<file path="config.mk">
export PLATFORM = asap7
export DESIGN_NAME = slice_streamer
export DESIGN_NICKNAME = d
export VERILOG_FILES = /design/src/rtl/slice_streamer_pkg.sv /design/src/rtl/slice_streamer.sv
export SDC_FILE = /design/constraint.sdc
export NUM_CORES = 1
export LEC_CHECK = 0
export ABC_AREA = 1
export BUFFER_PORTS_ARGS = -buffer_cell BUFx2_ASAP7_75t_R
export CORE_MARGIN = 0.5
export CORE_UTILIZATION = 50
export CORNER = TC
export CTS_CLUSTER_DIAMETER = 25
export DETAILED_ROUTE_END_ITERATION = 8
export PLACE_DENSITY = 0.79
export SLEW_MARGIN = 5
export SYNTH_ARGS = -nofsm -noshare
export SYNTH_HDL_FRONTEND = slang
export SYNTH_SLANG_ARGS = --single-unit
</file>
<file path="constraint.sdc">
# times in ps, capacitances in fF
create_clock -name clk -period 1010 [get_ports clk]
set_input_delay 151.5 -clock clk [delete_from_list [all_inputs] [get_ports clk]]
set_output_delay 151.5 -clock clk [all_outputs]
set_load 10 [all_outputs]
</file>
<file path="src/rtl/slice_streamer_pkg.sv">
// rtl/slice_streamer_pkg.sv - shared state type and bound helpers for slice_streamer
package slice_streamer_pkg;

  typedef enum logic {
    IDLE   = 1'b0,
    STREAM = 1'b1
  } state_t;

  function automatic int lo_of(input int msb, input int lsb);
    return (msb < lsb) ? msb : lsb;
  endfunction

  function automatic int hi_of(input int msb, input int lsb);
    return (msb < lsb) ? lsb : msb;
  endfunction

endpackage

</file>
<file path="src/rtl/slice_streamer.sv">
// rtl/slice_streamer.sv - streams successive data_q[ptr+:W] windows of one [MSB:LSB] word
// Optional SLICE_STREAMER_XPAD_EN: keep streaming while ptr <= HI; bits above HI read x.
module slice_streamer
  import slice_streamer_pkg::*;
#(
  parameter int MSB  = 0,
  parameter int LSB  = 0,
  parameter int W    = 2,
  parameter int STEP = W
) (
  input  logic               clk,
  input  logic               rst,
  input  logic               in_valid,
  output logic               in_ready,
  input  logic [MSB:LSB]     in_data,
  output logic               out_valid,
  input  logic               out_ready,
  output logic [W-1:0]       out_data,
  output logic               out_last,
  output logic signed [31:0] out_idx
);

  localparam int LO = lo_of(MSB, LSB);
  localparam int HI = hi_of(MSB, LSB);

  state_t             state_q, state_d;
  logic [MSB:LSB]     data_q, data_d;
  logic signed [31:0] ptr_q, ptr_d;
  logic               streaming;
  logic               at_last;
  logic               beat_done;

  assign streaming = (state_q == STREAM);

`ifdef SLICE_STREAMER_XPAD_EN
  assign at_last = (ptr_q + STEP > HI);
`else
  assign at_last = (ptr_q + STEP + W - 1 > HI);
`endif

  assign beat_done = streaming && out_ready;

  // Window extraction stays a single indexed part-select so bit order follows the declaration.
  assign out_data  = data_q[ptr_q +: W];
  assign out_valid = streaming;
  assign out_last  = streaming && at_last;
  assign out_idx   = ptr_q;
  assign in_ready  = (state_q == IDLE) || (beat_done && at_last);

  always_comb begin
    state_d = state_q;
    data_d  = data_q;
    ptr_d   = ptr_q;
    case (state_q)
      IDLE: begin
        if (in_valid) begin
          data_d  = in_data;
          ptr_d   = LO;
          state_d = STREAM;
        end
      end
      STREAM: begin
        if (beat_done) begin
          if (!at_last) begin
            ptr_d = ptr_q + STEP;
          end else if (in_valid) begin
            data_d = in_data;
            ptr_d  = LO;
          end else begin
            ptr_d   = LO;
            state_d = IDLE;
          end
        end
      end
      default: begin
        state_d = IDLE;
        ptr_d   = LO;
      end
    endcase
  end

  always_ff @(posedge clk or posedge rst) begin
    if (rst) begin
      state_q <= IDLE;
      data_q  <= '0;
      ptr_q   <= LO;
    end else begin
      state_q <= state_d;
      data_q  <= data_d;
      ptr_q   <= ptr_d;
    end
  end

endmodule

</file>
==> results.toml, run 1 <==
[sta]
worstMarginPinSlew_ps = 169
timing.hold.ws_ps = 60.1
drv_slew = 0
period_needed_ps = 521
rsz0062_at_grt = "false"
max_freq_mhz = 1920
period_share = 0.516
hold_viol = 0
setup_violations = 0
maxSlewHeadroom = 0.471
fin_tns_setup_ps = 0
fin_ws_ps = 489
skew_ps = 5.00

[grt]
grt_max_degree = 34
grt_pass1_wl_um = 989
overflow = 0
grt.total_usage = 0.0902
grt_pass1_vias = 2238

[detailed_routing]
drtAntennaViolNets = 0
wl_per_cell_um = 1.54
wl_m3_um = 299
wl_m2_um = 211
drt_iter0_markers = 40
wl_m4_um = 50
vias = 2281
viasPerCell = 6.07
wirelength_um = 578
top_layer = "M5"
drc = 0
firstDrtPassIters = 2

[worst_setup_path]
path_class = "reg2out"
start_kind = "flip-flop"
cp.required_ps = 859
cp_max_fo = 6
setup.worst_path.end = "in_ready"
worstPathArrival_ps = 369
reg2reg_depth = 9
rr_endpoint = "out_idx[7]$_DFFE_PP0P_"
end_kind = "output port"
rr_startpoint = "out_idx[1]$_DFFE_PP0P_"
startpoint = "out_idx[1]$_DFFE_PP0P_"
r2r_slack_ps = 589

[clock_network]
cts_sinks = 33
clockRootBuffer = "BUFx2"
cts_resized = 0
clock_latency_ps = 52
tritoncts = "done"
cts_buffers = 5
htree_num_levels = 2
clockBufferDepth = 2
ctsHoldBuffers = 0
clkSlewWorstSetupHoldPaths_ps = 32
postCtsSetupBuffers = 0

[die]
core_um2 = 66.5
ios = 42
initial_core_util = 0.513
die_height_um = 9.26
die_w_um = 9.26
rows = 30
die_area_um2 = 85.8

[pwr]
powerDensity_mw_per_mm2 = 1620
ir_drop_uv = 576
p_leak_uw = 0.0287

[min_path]
hold_path.class = "reg2reg"

[cells_and_area]
diodes = 0
fin_nets = 320
drive_gt1_frac = 0.266
final_common_cell = "BUFx2"
area_growth_syn_to_layout_pct = 16.5
layout_common_cells = "45 x BUFx2, 37 x INVx1, 34 x NOR2x1, 33 x DFFASRHQNx1, 33 x TIEHIx1"
final_area_um2 = 39.8

[placed_design]
gp_congestion = 0.544
place.port_buffers = 39
post_dp_cell_area_um2 = 38.9
place_ws_ps = 552
dp_hpwl_um = 437

[job]
max-cap-violations = 0

[logic_synthesis]
syn_inst = 247
yosysWarningCount = 1
ys_types = 26
avgSynthCellArea_um2 = 0.138
synth_seq_cells = 33
syn-cell-area_um2 = 34.1
synth-seq-area-share = 0.367

[status]
outcome = "finished, final reports clean"
## registers in the layout, summed over array words and instances (netlist names)
name	count
data_q	1
out_idx	31
out_valid	1
## stage by stage
step,std cells,utilization,total power (uW)
after floorplan,280,-,37.2
after global routing,376,0.598,66.7
after CTS,376,0.598,65.0
final,376,0.598,64.4
after detailed placement,368,0.586,38.0
after global placement,368,0.586,37.9
## metal layers
layer	vias to the layer above	track usage
M1	879	-
M2	1235	0.195
M3	142	0.189
M4	25	0.0298
M5	0	0.0261
M6	0	0
M7	-	0
## worst min path at each step
stage | to | start | cells past startpoint | slack [ps]
after floorplan | out_idx[4]$_DFFE_PP0P_ | out_idx[4]$_DFFE_PP0P_ | 1 | 60
after global placement | out_idx[30]$_DFFE_PP0P_ | out_idx[30]$_DFFE_PP0P_ | 1 | 62
after detailed placement | out_idx[30]$_DFFE_PP0P_ | out_idx[30]$_DFFE_PP0P_ | 1 | 62
after CTS | out_idx[4]$_DFFE_PP0P_ | out_idx[4]$_DFFE_PP0P_ | 1 | 61
after global routing | out_idx[30]$_DFFE_PP0P_ | out_idx[30]$_DFFE_PP0P_ | 1 | 62
final | out_idx[30]$_DFFE_PP0P_ | out_idx[30]$_DFFE_PP0P_ | 1 | 60
## synth_stat cells, drive strengths merged
cell type	count	share of area
XOR2	23	0.11
NAND3	3	0.014
AO21	3	0.0077
OAI22	24	0.10
AOI21	5	0.017
AND3	10	0.026
TIEHI	1	0.0013
AND2	3	0.0077
OR4	2	0.0060
NOR2	38	0.10
AND4	3	0.0090
NAND2	34	0.092
TIELO	1	0.0013
OR3	1	0.0026
DFFASRHQN	33	0.37
NOR3	1	0.0047
OAI21	10	0.034
INV	38	0.049
XNOR2	1	0.0047
BUF	13	0.041
## final cells by class
cell class,instances,area (um^2)
clock buffer,8,0.846
fill,388,26.7
inverter,38,1.68
multi-input combinational,161,18.4
sequential,33,12.5
tap,60,1.75
tie,35,1.53
timing repair buffer,41,3.02
## critical path, cell delays in order, from the launching register on
cell,delay (ps)
DFFASRHQNx1,90
NOR2x2,36
NAND2x2,28
NOR2x2,21
NAND2x2,30
NOR3x1,24
NOR2x1,22
AOI21x1,20
BUFx2,42
## cells by family (layout without fill, tap and decap cells)
kind of cell           Yosys count  count (layout)  share of synthesized area
AND/OR/NAND/NOR                 95              95                      0.266
XOR/XNOR                        24              24                      0.113
other                            2              35                    0.00256
buffers and inverters           51              87                     0.0906
flip-flops                      33              33                      0.367
AO/OA/AOI/OAI                   42              42                      0.161
## power breakdown
group	internal, uW	leakage (uW)	total (uW)	switching (uW)
Combinational	2.97	0.0230	13.1	10.1
Clock	14.2	0.00102	27.3	13.0
Sequential	22.5	0.00470	24.1	1.56
Total	39.7	0.0287	64.4	24.7
No activity file was read; power rests on OpenSTA's default activity.
==> inputs of run 2 (changes only) <==
- PLACE_DENSITY: 0.79 -> 0.82
- clock period: 1010 -> 435 ps (I/O delays scaled with it)
==> results.toml, run 2 (synthesized netlist as in run 1, its figures left out) <==
[sta]
period_share = 0.956
rsz0062_at_grt = "false"
setup_violations = 0
hold_viol = 0
fin_tns_setup_ps = 0
max_freq_mhz = 2410
worstMarginPinSlew_ps = 164
drv_slew = 0
fin_ws_ps = 19.3
maxSlewHeadroom = 0.487
skew_ps = 4.46
period_needed_ps = 416

[worst_setup_path]
crit_chain = "NOR2x1, NAND2x2, NOR2x2, NAND2x2, NOR3x1, NOR2x1, AOI21x1, BUFx2"
start_kind = "flip-flop"
path_class = "reg2out"
critPathBufInv = 1
critPathSlowestCell = "DFFASRHQNx1"
worstPathArrival_ps = 350
critPathMaxStageDelay_ps = 78
critPathTopFamily = "simple AND/OR/NAND/NOR gates"
end_kind = "output port"
cp.required_ps = 370
cp_max_fo = 6

[die]
die_area_um2 = 85.8
core_um2 = 66.5
initial_core_util = 0.513
ios = 42
rows = 30
die_w_um = 9.26
die_height_um = 9.26

[detailed_routing]
vias = 2261
viasPerCell = 5.95
wirelength_um = 589
wl_per_cell_um = 1.55
drc = 0
drt_iter0_markers = 34
firstDrtPassIters = 4
drtAntennaViolNets = 0

[clock_network]
clockRootBuffer = "BUFx2"
tritoncts = "done"
cts_sinks = 33
cts_resized = 0
htree_num_levels = 2
clock_latency_ps = 52
clockBufferDepth = 2
cts_buffers = 5
clkSlewWorstSetupHoldPaths_ps = 30

[status]
outcome = "finished, final reports clean"

[pwr]
ir_drop_uv = 801
p_leak_uw = 0.0289
power_uw = 139
powerDensity_mw_per_mm2 = 3480

[placed_design]
gp_congestion = 0.544
dpl.cell_count = 369
dp_hpwl_um = 440
place_ws_ps = 27.0
place.port_buffers = 39

[cells_and_area]
diodes = 0
layout_common_cells = "47 x BUFx2, 37 x INVx1, 34 x NOR2x1, 33 x DFFASRHQNx1, 33 x TIEHIx1"
drive_gt1_frac = 0.275
area_growth_syn_to_layout_pct = 16.8
finalNonFillerCells = 380
fin_nets = 324
final_common_cell = "BUFx2"
largest_reg_flops = 31

[grt]
overflow = 0
grt_pass1_vias = 2263
grt_max_degree = 34
grt_pass1_wl_um = 999
grt.total_usage = 0.0901

[job]
max-cap-violations = 0

[min_path]
hold_path.class = "in2reg"
==> run 2: changes by cell type in the layout (fill, tap and decap cells not counted) <==
cell	before	now
BUFx3	2	6
BUFx10	2	0
BUFx2	45	47
==> run 2: where the power goes <==
part	internal, uW	switching (uW)	total (uW)
Clock	18.4	30.0	48.4
Combinational	9.79	25.4	35.2
Sequential	52.3	2.67	54.9
==> run 2: worst paths after layout <==
kind,start,end,slack [ps],cells after the start
min reg2reg,out_idx[7]$_DFFE_PP0P_,out_idx[7]$_DFFE_PP0P_,62,1
max in group asynchronous,rst,out_idx[12]$_DFFE_PP0P_,358,3
max reg2reg,out_idx[3]$_DFFE_PP0P_,out_idx[15]$_DFFE_PP0P_,40,9
min,in_data,data_q$_DFFE_PP0P_,32,3
min in group asynchronous,rst,data_q$_DFFE_PP0P_,43,3
max,out_idx[3]$_DFFE_PP0P_,in_ready,19,8
==> run 2: area by class of cell <==
cell class	count	area (um^2)
multi-input cells	161	18.4
well taps	60	1.75
fillers	398	26.6
inverters	38	1.68
repair buffers	45	3.37
flip-flops and latches	33	12.5
clock buffers	8	0.583
tie cells	35	1.53
==> run 2: worst reg2reg max path: cells and delay by family, from the launching register on <==
family          cells  stage delay [ps]
compound gates      1               36
xor+xnor            1               41
simple gates        7              234
flops               1               78
==> run 2: metal layers <==
layer / global-route usage / share of wire / up-vias / wire [um]
M3: 0.183 / 0.51 / 120 / 299
M5: 0.0247 / 0.025 / 0 / 15
M6: 0 / 0 / 0 / 0
M7: 0 / 0 / - / 0
M2: 0.205 / 0.39 / 1226 / 231
M4: 0.0270 / 0.071 / 28 / 42
M1: - / - / 887 / -
==> run 2: metrics by stage <==
| step | utilization | cell area (um^2) | hold slack [ps] |
|---|---|---|---|
| floorplan | - | 35.6 | 60.1 |
| finish | 0.600 | 39.9 | 31.8 |
| global route | 0.600 | 39.9 | 29.1 |
| CTS | 0.596 | 39.6 | 30.6 |
| detailed placement | 0.587 | 39.0 | 63.8 |
| global placement | 0.587 | 39.0 | 61.9 |
==> run 2: timing repair <==
| action | CTS | global route |
|---|---|---|
| hold buffers | 0 | 0 |
| endpoints found under the setup margin | 0 | 2 |
| setup buffers | 0 | 3 |
